## src/rtl/rca_seq_adder.sv

```systemverilog
// rca_seq_adder: multi-cycle WIDTH-bit adder built around one 3-bit ripple-carry slice.
// Operands are captured through a valid/ready handshake. The slice then steps from LSB to MSB,
// one slice per clock, with the inter-slice carry held in a register. The result is presented
// through a valid/ready handshake.
//
// Optional feature: define RCA_SEQ_BTB_EN for back-to-back accept. New operands may then be
// captured in the same cycle that the DONE result retires.
//
// Ports:
//   clk       in   system clock, rising edge
//   rst_n     in   asynchronous active-low reset
//   in_valid  in   a/b/cin valid
//   in_ready  out  operands can be accepted this cycle
//   a, b      in   WIDTH-bit unsigned operands
//   cin       in   carry into slice 0
//   out_valid out  sum/cout hold a completed result
//   out_ready in   consumer takes the result this cycle
//   sum       out  a+b+cin modulo 2^WIDTH (registered)
//   cout      out  carry out of the MSB slice (registered)
//   busy      out  high while slices are being stepped
module rca_seq_adder #(
  parameter int unsigned NSLICES = 4,
  localparam int unsigned WIDTH  = 3 * NSLICES
) (
  input  logic             clk,
  input  logic             rst_n,
  input  logic             in_valid,
  output logic             in_ready,
  input  logic [WIDTH-1:0] a,
  input  logic [WIDTH-1:0] b,
  input  logic             cin,
  output logic             out_valid,
  input  logic             out_ready,
  output logic [WIDTH-1:0] sum,
  output logic             cout,
  output logic             busy
);

  localparam int unsigned IdxW = (NSLICES > 1) ? $clog2(NSLICES) : 1;

  typedef enum logic [1:0] {
    StIdle,
    StRun,
    StDone
  } state_e;

  state_e            state_q, state_d;
  logic [WIDTH-1:0]  a_q, a_d;
  logic [WIDTH-1:0]  b_q, b_d;
  logic [WIDTH-1:0]  sum_q, sum_d;
  logic              carry_q, carry_d;
  logic [IdxW-1:0]   idx_q, idx_d;

  logic [2:0]        slice_a, slice_b;
  logic [3:0]        slice_res;
  logic              accept;

  // Select the active 3-bit operand slice; a constant-index loop keeps the mux width-clean.
  always_comb begin
    slice_a = '0;
    slice_b = '0;
    for (int unsigned i = 0; i < NSLICES; i++) begin
      if (idx_q == IdxW'(i)) begin
        slice_a = a_q[3*i +: 3];
        slice_b = b_q[3*i +: 3];
      end
    end
    slice_res = {1'b0, slice_a} + {1'b0, slice_b} + {3'b000, carry_q};
  end

`ifdef RCA_SEQ_BTB_EN
  assign in_ready = (state_q == StIdle) || ((state_q == StDone) && out_ready);
`else
  assign in_ready = (state_q == StIdle);
`endif

  assign accept    = in_valid && in_ready;
  assign out_valid = (state_q == StDone);
  assign busy      = (state_q == StRun);
  assign sum       = sum_q;
  assign cout      = carry_q;

  always_comb begin
    state_d = state_q;
    a_d     = a_q;
    b_d     = b_q;
    sum_d   = sum_q;
    carry_d = carry_q;
    idx_d   = idx_q;

    unique case (state_q)
      StIdle: begin
      end
      StRun: begin
        for (int unsigned i = 0; i < NSLICES; i++) begin
          if (idx_q == IdxW'(i)) begin
            sum_d[3*i +: 3] = slice_res[2:0];
          end
        end
        carry_d = slice_res[3];
        if (idx_q == IdxW'(NSLICES - 1)) begin
          state_d = StDone;
        end else begin
          idx_d = idx_q + 1'b1;
        end
      end
      StDone: begin
        if (out_ready) begin
          state_d = StIdle;
        end
      end
      default: begin
        state_d = StIdle;
      end
    endcase

    // Capture wins over the DONE->IDLE return, which gives the back-to-back path when enabled.
    if (accept) begin
      a_d     = a;
      b_d     = b;
      carry_d = cin;
      idx_d   = '0;
      sum_d   = '0;
      state_d = StRun;
    end
  end

  always_ff @(posedge clk or negedge rst_n) begin
    if (!rst_n) begin
      state_q <= StIdle;
      a_q     <= '0;
      b_q     <= '0;
      sum_q   <= '0;
      carry_q <= 1'b0;
      idx_q   <= '0;
    end else begin
      state_q <= state_d;
      a_q     <= a_d;
      b_q     <= b_d;
      sum_q   <= sum_d;
      carry_q <= carry_d;
      idx_q   <= idx_d;
    end
  end

endmodule
```

## config.mk

```make
export PLATFORM = ihp-sg13g2
export DESIGN_NAME = rca_seq_adder
export DESIGN_NICKNAME = d
export VERILOG_FILES = /design/src/rtl/rca_seq_adder.sv
export SDC_FILE = /design/constraint.sdc
export NUM_CORES = 1
export LEC_CHECK = 0
export ABC_CLOCK_PERIOD_IN_PS = 1220
export BUFFER_PORTS_ARGS = -buffer_cell sg13g2_buf_2
export CAP_MARGIN = 40
export CORE_UTILIZATION = 54
export CTS_CLUSTER_DIAMETER = 30
export DETAILED_ROUTE_END_ITERATION = 12
export MAX_ROUTING_LAYER = Metal4
export PLACE_DENSITY = 0.8
export SYNTH_ARGS = -nofsm -noshare
export SYNTH_HDL_FRONTEND = slang
export SYNTH_SLANG_ARGS = --single-unit
```

## constraint.sdc

```tcl
create_clock -name clk -period 1.22 [get_ports clk]
set_input_delay 0.183 -clock clk [delete_from_list [all_inputs] [get_ports clk]]
set_output_delay 0.183 -clock clk [all_outputs]
set_load 0.02 [all_outputs]
```

# == Word level (Yosys, flattened, before mapping) ==
# Cells that the tools add are included.
# word_totals
wordCells,58
inputBits,29
out_inout_bits,16
reg_bits,41
# op_classes
muxes,23
n_eq_ne,9
add_sub_neg,3
reduce_logical,14
# ops
cell,count
$mux W3,12
$mux W12,2
$mux W2,6
$reduce_and A2 Y1,5
$reduce_bool A2 Y1,5
$eq A2 B2 Y1 const B,3
$ne A3 B1 Y1 const B,2
$pmux W2 S3,1
$add A3 B3 Y4,1
$add A4 B1 Y4,1
$eq A2 B1 Y1 const B,2
$logic_not A2 Y1,2
$reduce_and A3 Y1,1
$add A2 B1 Y2 const B,1
$mux W1,2
$ne A2 B1 Y1 const B,1
$ne A2 B2 Y1 const B,1
$logic_and A1 B1 Y1,1

# == Longest topological paths before layout ==
# Gate-level depths: netlist of the first run.
# logic_depth
depth_word,10
depth_mapped,7
depth_no_buf,5

# == Worst setup path before layout of the first run ==
# OpenSTA, ideal clock, no wires.
# synth_timing
path_type,reg2reg
startpoint,reg idx_q[0]
endpoint,reg sum_q[5] (netlist: sum[5])
period_less_slack_ps,1128
required_time_ps,1100
n_path_buf,1
arrival_time_ps,1007
slack_ps,92
setup_time_ps,120
stages_incl_launch_ff,6
path_cell_list,dfrbpq_1 buf_16 mux4_1 xor2_1 and4_1 nor3_2
# synth_between
elab_chain_cells,10
elab_cells_between_ends,19
classes_between,2 x add/sub; 3 x eq/ne; 11 x mux; 3 x reduce/logical
# synth_rtl
element,line_no,text
"start, declared",52,"logic [IdxW-1:0] idx_q, idx_d;"
"start signal, assigned",142,idx_q <= idx_d;
$logic_not A2 Y1,63,if (idx_q == IdxW'(i)) begin
$mux W3 (4 in a row),63,
$add A3 B3 Y4,68,"slice_res = {1'b0, slice_a} + {1'b0, slice_b} + {3'b000, carry_q};"
$add A4 B1 Y4,68,
$mux W3,96,if (idx_q == IdxW'(i)) begin
$mux W12,91,unique case (state_q)
$mux W12,118,if (accept) begin
"end signal, assigned",140,sum_q <= sum_d;
"end, declared",50,"logic [WIDTH-1:0] sum_q, sum_d;"
# Several ways; a longest one is shown, not always the timed one. The select of a mux whose other input is x is not followed.
# A chain may end at the register's enable or synchronous reset.

# == Final worst setup path of the first run ==
# layout_timing
startpoint,reg idx_q[0]
endpoint,reg sum_q[2] (netlist: sum[2])
# layout_between
elab_chain_cells,10
elab_cells_between_ends,19
classes_between,2 x add/sub; 3 x eq/ne; 11 x mux; 3 x reduce/logical
# layout_rtl
element,line_no
$logic_not A2 Y1,"63, 96"
$mux W3 (4 in a row),63
$add A3 B3 Y4,68
$add A4 B1 Y4,68
$mux W3,96
$mux W12,91
$mux W12,118
# Several ways; a longest one is shown, not always the timed one. The select of a mux whose other input is x is not followed.

==> run metrics, run 1 <==
status=finished, final reports clean; nets=266; xor/xnor share of the synthesized area=2.401%; MaxCap Viol Count=0; Reg2Reg Capture Point=sum[2]; CP Cell Sequence=buf_1 -> mux4_1 -> a21oi_2 -> o21ai_1 -> buf_2 -> a21o_1 -> nand3_1; # IOs=45; Final HPWL DP=5.105 mm; Net Count, Synth=192; Tapcell Cnt=0; TritonCTS clock tree=built; first-pass GRT wire length=10.48 mm; vias in the first global route=1,568; Routability Congestion=0.6086; fmax=841.1 MHz; wire length on Metal4=336 um; via count=1,513; Worst Setup SP=idx_q[0]; Row Count=21; Crit. End Element=flip-flop; Final Core Density=66.81%; Simple-Gate Fraction of Synth Area=11.91%; post-synthesis mux area share=19.81%; Post-Syn Area=0.003627 sq mm; R2R depth=7; cts bufs inserted=9; total gr overflow=0; Metal2 wire length=3.794 mm; top cell type's share of synthesized area=55.38%; total track usage=9.767%; class of the most critical hold timing path=in2reg; main combinational cell family by area after synthesis=multiplexers; WP depth=7; Routed wire per std cell=27.48 um; HP Start=out_ready; Synth Flop Type=dfrbpq_1; Metal3 routed WL=2.519 mm; Worst slew margin=88.74%; count of input and output buffers=44; register area share after synthesis=55.38%; router iterations before antenna repair=4; WS Path Type=reg2reg; hold buffer count at CTS=0; Gate Count Post-Synth=163; htree depth=3; Post-synth top cells=41 x dfrbpq_1, 27 x mux2_1, 14 x nand2_1; FF+latch area=0.002012 sq mm; drt drc=0; Layout Skew=0.006888 ns; initial core utilization=55.99%; crit path DAT=1.28 ns; number of hold violations in the final report=0; Final Cycle Share=97.45%; Buf+Inv Stages, Crit Path=2; max-fanout violation count=0; WL final=6.650 mm; layout cell share with drive strength beyond 1=30.58%; CP endpoint=sum[2]; Reg clk slew, reported paths=0.05 ns; Antenna Cells=0; Mapped Avg Cell Area=22.25 sq um; fillers=299; area leader, netlist=dfrbpq_1; Synthesis Warnings=1; Post-Layout Cell Count=242; Final Slew Violations=0; Root Buffer=buf_4; CP max stage cell=dfrbpq_2; final setup vio count=0; RSZ-0062 raised after global routing=yes; DR vias/cell=6.252; Area growth, synth to finish=19.31%; worst slew pin tran=0.2822 ns; Reg2Reg Setup Slack=0.03 ns; CORE AREA=0.006477 sq mm; CP Launch Type=flip-flop; number of library cell types mapped by synthesis=28; initial antenna violation count=0; Compound-Gate Fraction of Synth Area=6.201%; Crit path max-delay family=compound AO/OA/AOI/OAI gates; Max clock buf depth=2; minimum clock period=1.189 ns; multi-input logic area=0.001473 sq mm; worst skew pair latency=0.23 ns; WP data required=1.32 ns; most common cell in the netlist=dfrbpq_1; slowest stage delay, CP=0.23 ns; Initial DRC Count=158; synthesis-stage register bit count=41; Die Y=117.0 um; CTS sink count=41; Post-Place Cells=222; largest net degree at the start of global routing=9; ANT nets after route=0; Crit Path Max Fanout=6; reg2reg start=idx_q[0]; Area contributors post-synth=dfrbpq_1 55%, mux2_1 14%, mux4_1 6.3%, o21ai_1 3.0%, nand2_1 2.8%; Die ar.=0.01368 sq mm; chip width=117.0 um
-- logic make-up (layout without fill, tap and decap cells) --
family	count (synthesis)	after routing
and+or+nand+nor	47	47
xor gates and xnor gates	6	6
buffers and inverters	13	92
muxes	33	33
DFF	41	41
AOI/OAI and AO/OA	23	23
-- per-stage QoR --
step / setup TNS, ns / hold slack (ns) / cell area, sq um / setup slack (ns)
finish: 0 / 0.1047 / 4327 / 0.03112
global route: -0.06030 / 0.09532 / 4327 / -0.03138
CTS: 0 / 0.09801 / 4273 / 0.01583
detailed placement: -0.1092 / 0.2759 / 4081 / -0.05064
global placement: 0 / 0.2743 / 4081 / 0.02505
floorplan: 0 / 0.2645 / 3627 / 0.09237
-- cells in the final DEF (no fill, tap or decap) --
master and count:
a21o_1 2, nor4_1 2, nand4_1 2, dfrbpq_2 2
and4_1 2, buf_2 55, a21oi_2 3, or2_1 5
buf_4 9, nand2b_2 1, nand2_1 14, mux4_1 6
a21oi_1 4, xnor2_1 4, buf_8 2, nand2b_1 4
inv_1 13, mux2_1 27, dfrbpq_1 39, o21ai_1 12
a22oi_1 2, nor3_2 2, nand3b_1 2, and2_1 2
buf_1 13, xor2_1 2, nand3_1 3, nor2_1 8
-- area by class of cell --
class,count,share of cell area [%]
sequential,41,46.50
multi-input combinational,109,34.05
clock buffer,9,3.019
clock inverter,7,0.8805
timing repair buffer,70,14.80
inverter,6,0.7547
-- state kept, by name (all words and copies together), names as in the netlist --
| signal | flops |
|---|---|
| cout | 1 |
| a_q | 12 |
| sum | 12 |
| state_q | 2 |
| idx_q | 2 |
| b_q | 12 |
-- how the worst min path moves through the flow --
stage | end | slack, ns | cells past startpoint
2_1_floorplan | state_q[1] | 0.26 | 1
3_3_place_gp | sum[7] | 0.27 | 2
3_5_place_dp | sum[7] | 0.28 | 2
4_1_cts | state_q[1] | 0.1 | 2
5_1_grt | state_q[1] | 0.1 | 2
6_report | state_q[1] | 0.10 | 2
-- timing repair --
action                                 CTS  global route
gates resized for setup                  2             7
setup endpoints to repair                4            12
endpoints found under the hold margin    0             0
setup buffers                            2             2
pin swaps                                2             5
-- per-layer routing --
| metal | part of all wire [%] | GRT usage [%] | vias to the layer above |
|---|---|---|---|
| Metal2 | 57 | 19.88 | 684 |
| Metal3 | 38 | 9.249 | 51 |
| Metal5 | 0 | - | - |
| Metal4 | 5.1 | 0.3476 | 0 |
| Metal1 | - | - | 778 |
Power of run 1 is left out: the tool's default activity adds up to more than one toggle a clock period on the data nets, which glitch-free logic cannot reach.
==> inputs of run 2 (changes only) <==
MAX_ROUTING_LAYER = unset   (was Metal4)
==> run 2 against run 1 <==
  * Via count fell by 0.33%
  * Non-clock buffer count did not move
  * Core utilization did not move
  * Cell count did not move
  * Critical path depth did not move
  * Clock skew barely moved
  * Maximum frequency fell by 0.62%
  * Die area did not move
  * Register-to-register slack barely moved
  * Critical path type unchanged
  * Largest cell class unchanged
==> run metrics, run 2 (synthesized netlist as in run 1, its figures left out) <==
status=finished, final reports clean (unchanged); Worst slew margin=88.51% (was 88.74%); total track usage=7.021% (was 9.767%); Die Y=117.0 um (unchanged); layout cell share with drive strength beyond 1=30.58% (unchanged); Row Count=21 (unchanged); Final Core Density=66.81% (unchanged); fmax=835.9 MHz (was 841.1 MHz); minimum clock period=1.196 ns (was 1.189 ns); pre-CTS setup slack=-0.05064 ns (unchanged); Root Buffer=buf_4 (unchanged); chip width=117.0 um (unchanged); Buf+Inv Stages, Crit Path=2 (unchanged); CP max stage cell=dfrbpq_2 (unchanged); Layout Skew=0.006819 ns (was 0.006888 ns); router iterations before antenna repair=4 (unchanged); class of the most critical hold timing path=in2reg (unchanged); initial core utilization=55.99% (unchanged); first-pass GRT wire length=10.48 mm (unchanged); Routability Congestion=0.4912 (was 0.6086); CP Launch Type=flip-flop (unchanged); largest net degree at the start of global routing=9 (unchanged); WP data required=1.31 ns (was 1.32 ns); CP Cell Sequence=buf_1 -> mux4_1 -> a21oi_2 -> o21ai_1 -> buf_2 -> a21o_1 -> nand3_1 (unchanged); CTS sink count=41 (unchanged); slowest stage delay, CP=0.23 ns (about the same); hold_ws=0.1038 ns (was 0.1047 ns); final worst slack=0.02369 ns (was 0.03112 ns); Tapcell Cnt=0 (unchanged); crit path DAT=1.29 ns (was 1.28 ns); count of input and output buffers=44 (unchanged); most common cell after layout, fill and taps aside=buf_2 (unchanged); via count=1,508 (was 1,513); Setup TNS=0 ns (unchanged); RSZ-0062 raised after global routing=yes (unchanged); MaxCap Viol Count=0 (unchanged); Routed wire per std cell=27.64 um (was 27.48 um); nets=266 (unchanged); DR vias/cell=6.231 (was 6.252); hold buffer count at CTS=0 (unchanged); drt drc=0 (unchanged); fillers=299 (unchanged); worst slew pin tran=0.2881 ns (was 0.2822 ns); Final Slew Violations=0 (unchanged); Final HPWL DP=5.105 mm (unchanged); Crit. End Element=flip-flop (unchanged); total gr overflow=0 (unchanged); number of hold violations in the final report=0 (unchanged); htree depth=3 (unchanged); WL final=6.690 mm (was 6.650 mm); Area growth, synth to finish=19.31% (unchanged); worst skew pair latency=0.23 ns (about the same); CORE AREA=0.006477 sq mm (unchanged); Final Cycle Share=98.06% (was 97.45%); TritonCTS clock tree=built (unchanged); Initial DRC Count=176 (was 158); Antenna Cells=0 (unchanged); Crit Path Max Fanout=6 (unchanged); Max clock buf depth=2 (unchanged); commonest cells after routing, fill and taps aside=55 x buf_2, 39 x dfrbpq_1, 27 x mux2_1 (unchanged); vias in the first global route=1,557 (was 1,568); ANT nets after route=0 (unchanged); WS Path Type=reg2reg (unchanged); Crit path max-delay family=compound AO/OA/AOI/OAI gates (unchanged); initial antenna violation count=0 (unchanged); Die ar.=0.01368 sq mm (unchanged); final setup vio count=0 (unchanged); max-fanout violation count=0 (unchanged); # IOs=45 (unchanged); cts bufs inserted=9 (unchanged); Reg clk slew, reported paths=0.05 ns (about the same)
-- run 2: cell counts in the layout (fill, tap and decap cells not counted) --
Identical to the previous run, type by type.
-- run 2: worst register-to-register path, stage delays in order (launching register included) --
cell      delay (ns)
dfrbpq_2        0.23
buf_1           0.10
mux4_1          0.16
a21oi_2         0.09
o21ai_1         0.14
buf_2           0.15
a21o_1          0.12
nand3_1         0.07
-- run 2: timing repair --
item / 4_1_cts / 5_1_grt
setup endpoints to repair: 4 / 12
pin swaps: 2 / 5
resized for setup: 2 / 7
setup buffers: 2 / 2
cloned: 0 / 0
-- run 2: cell type report --
class	count	area (sq um)	area share, %
clock buffer	9	130.6	3.019
sequential	41	2012	46.50
timing repair buffer	70	640.5	14.80
clock inverter	7	38.10	0.8805
inverter	6	32.66	0.7547
multi-input combinational	109	1473	34.05
-- run 2: through the flow --
stage          instances  instance area [sq um]
5_1_grt              242                   4327
4_1_cts              240                   4273
6_report             242                   4327
2_1_floorplan        163                   3627
3_3_place_gp         222                   4081
3_5_place_dp         222                   4081
-- run 2: routing by layer --
layer	routed length (um)	up-vias	track usage, %
Metal1	-	779	-
Metal2	3864	670	19.92
Metal3	2508	55	9.223
Metal4	297	4	0.4519
Metal5	19	-	0
-- run 2: worst paths after layout --
check / from / endpoint / slack, ns / cells past startpoint
max: idx_q[0] / sum[2] / 0.02 / 7
min: out_ready / state_q[1] / 0.10 / 2
max reg2reg: idx_q[0] / sum[2] / 0.02 / 7
min reg2reg: sum[7] / sum[7] / 0.28 / 2
max in group asynchronous: rst_n / sum[11] / 0.65 / 3
min in group asynchronous: rst_n / b_q[3] / 0.19 / 1
Power of run 2 is left out for the same reason.
==> inputs of run 3 (changes only) <==
CORE_UTILIZATION = 52   (was 54)
PLACE_DENSITY = 0.78   (was 0.8)
==> run 3 against run 2 <==
  * The flow now finishes with violations (setup timing)
  * Sequential share of layout area is 0.21 points lower
  * Clock-buffer cell count is the same
  * Critical path depth shrank 1
  * Via count down 0.80%
  * Global-route usage about the same
  * Clock skew up 0.0014 ns
  * Core utilization shrank 0.86 points
  * Highest routed layer is now Metal4
==> run metrics, run 3 (synthesized netlist as in run 1, its figures left out) <==
status=finished, violations left (was finished, final reports clean); failing checks=setup timing; hold buffer count at CTS=0 (unchanged); TritonCTS clock tree=built (unchanged); MaxCap Viol Count=0 (unchanged); slowest stage delay, CP=0.27 ns (was 0.23 ns); Buf+Inv Stages, Crit Path=2 (unchanged); Metal3 Use GR=9.424% (was 9.223%); CORE AREA=0.006592 sq mm (was 0.006477 sq mm); WL final=6.978 mm (was 6.690 mm); CP Launch Type=flip-flop (unchanged); crit path DAT=1.32 ns (was 1.29 ns); Reg2Reg Setup Slack=-0.0003 ns (was 0.02 ns); commonest cells after routing, fill and taps aside=52 x buf_2, 39 x dfrbpq_1, 27 x mux2_1 (was 55 x buf_2, 39 x dfrbpq_1, 27 x mux2_1); ANT nets after route=0 (unchanged); max-fanout violation count=0 (unchanged); post-route cell area=0.004347 sq mm (was 0.004327 sq mm); WP data required=1.32 ns (was 1.31 ns); first-pass GRT wire length=10.33 mm (was 10.48 mm); Reg clk slew, reported paths=0.05 ns (about the same); Final HPWL DP=5.363 mm (was 5.105 mm); most used cell along the critical path=buf_2; worst skew pair latency=0.23 ns (about the same); R2R depth=6 (was 7); count of input and output buffers=44 (unchanged); router iterations before antenna repair=5 (was 4); chip width=118.5 um (was 117.0 um); Final Cycle Share=100.0% (was 98.06%); Crit. End Element=flip-flop (unchanged); Antenna Cells=0 (unchanged); Post-Place Cell Area=0.004081 sq mm (unchanged); final setup vio count=1 (was 0); GR Util Metal2=19.82% (was 19.92%); RSZ-0062 raised after global routing=yes (unchanged); Die ar.=0.01405 sq mm (was 0.01368 sq mm); Worst slew margin=87.70% (was 88.51%); Max clock buf depth=2 (unchanged); Area growth, synth to finish=19.86% (was 19.31%); Reg2Reg Capture Point=sum[4] (was sum[2]); CTS sink count=41 (unchanged); initial antenna violation count=0 (unchanged); Worst Hold Depth=2 (unchanged); Routed wire per std cell=28.48 um (was 27.64 um); reg2reg start=idx_q[1] (was idx_q[0]); total track usage=7.015% (was 7.021%); Final Slew Violations=0 (unchanged); class of the most critical hold timing path=in2reg (unchanged); Tapcell Cnt=0 (unchanged); layout cell share with drive strength beyond 1=30.20% (was 30.58%); htree depth=3 (unchanged); number of hold violations in the final report=0 (unchanged); drt drc=0 (unchanged); CP Cell Sequence=buf_2 -> mux4_1 -> xor2_1 -> xnor2_1 -> buf_2 -> o21ai_1 (was buf_1 -> mux4_1 -> a21oi_2 -> o21ai_1 -> buf_2 -> a21o_1 -> nand3_1); cts bufs inserted=9 (unchanged); Hold Path End=state_q[1] (unchanged); # IOs=45 (unchanged); vias in the first global route=1,491 (was 1,557); initial core utilization=55.02% (was 55.99%); minimum clock period=1.220 ns (was 1.196 ns); Initial DRC Count=166 (was 176); final worst slack=-0.0003112 ns (was 0.02369 ns); HP Start=out_ready (unchanged); total gr overflow=0 (unchanged); CP max stage cell=mux4_1 (was dfrbpq_2); fmax=819.5 MHz (was 835.9 MHz); Root Buffer=buf_4 (unchanged); DR vias/cell=6.106 (was 6.231); worst slew pin tran=0.3083 ns (was 0.2881 ns); Crit path max-delay family=XOR/XNOR gates (was compound AO/OA/AOI/OAI gates); Die Y=118.5 um (was 117.0 um); WS Path Type=reg2reg (unchanged); Metal4 GRT Util=0.1694% (was 0.4519%); via count=1,496 (was 1,508); nets=269 (was 266); Crit Path Max Fanout=4 (was 6); Worst Setup SP=idx_q[1] (was idx_q[0]); most common cell after layout, fill and taps aside=buf_2 (unchanged); largest net degree at the start of global routing=9 (unchanged); Layout Skew=0.008207 ns (was 0.006819 ns); Top Usage Layer GRT=Metal2 (unchanged); Routability Congestion=0.5035 (was 0.4912); Row Count=21 (unchanged)
## run 3: changes by cell type in the layout (fill, tap and decap cells not counted), moves of 2 or more
cell,delta
buf_1,+6
a21oi_2,-2
buf_2,-3
nand2_2,+2
nand2_1,-2
a21oi_1,+2
## run 3: area by class of cell
class,instances,area [sq um]
Fill cell,309,2244
Sequential cell,41,2012
Multi-Input combinational cell,109,1486
Timing Repair Buffer,73,647.7
Clock buffer,9,130.6
Clock inverter,7,38.10
Inverter,6,32.66
## run 3: how the worst max path moves through the flow
stage	to	slack [ns]	cells past startpoint
floorplan	sum[5]	0.09	5
global placement	sum[5]	0.02	5
detailed placement	sum[2]	-0.10	6
CTS	sum[8]	0.0006	5
global route	sum[8]	-0.06	6
finish	sum[4]	-0.0003	6
## run 3: per-stage QoR
stage / setup TNS, ns / setup slack, ns / std cells / util [%] / hold WS (ns)
5_1_grt: -0.3547 / -0.05949 / 245 / 65.95 / 0.06555
6_report: -0.0003112 / -0.0003112 / 245 / 65.95 / 0.09548
2_1_floorplan: 0 / 0.09237 / 163 / - / 0.2645
4_1_cts: 0 / 0.0006227 / 241 / 65.02 / 0.08457
3_5_place_dp: -0.3399 / -0.1032 / 221 / 61.90 / 0.2768
3_3_place_gp: 0 / 0.02413 / 221 / 61.90 / 0.2710
## run 3: per-layer routing
layer / part of all wire, % / wire (um) / vias to the layer above
Metal5: 0 / 0 / -
Metal4: 5.0 / 351 / 0
Metal3: 38 / 2641 / 66
Metal2: 57 / 3985 / 648
Metal1: - / - / 782
## run 3: repair_timing
item / CTS / global route
setup buffers: 4 / 4
cloned: 0 / 0
setup endpoints to repair: 6 / 13
gates resized for setup: 3 / 9
pin swaps: 2 / 7
Power of run 3 is left out for the same reason.
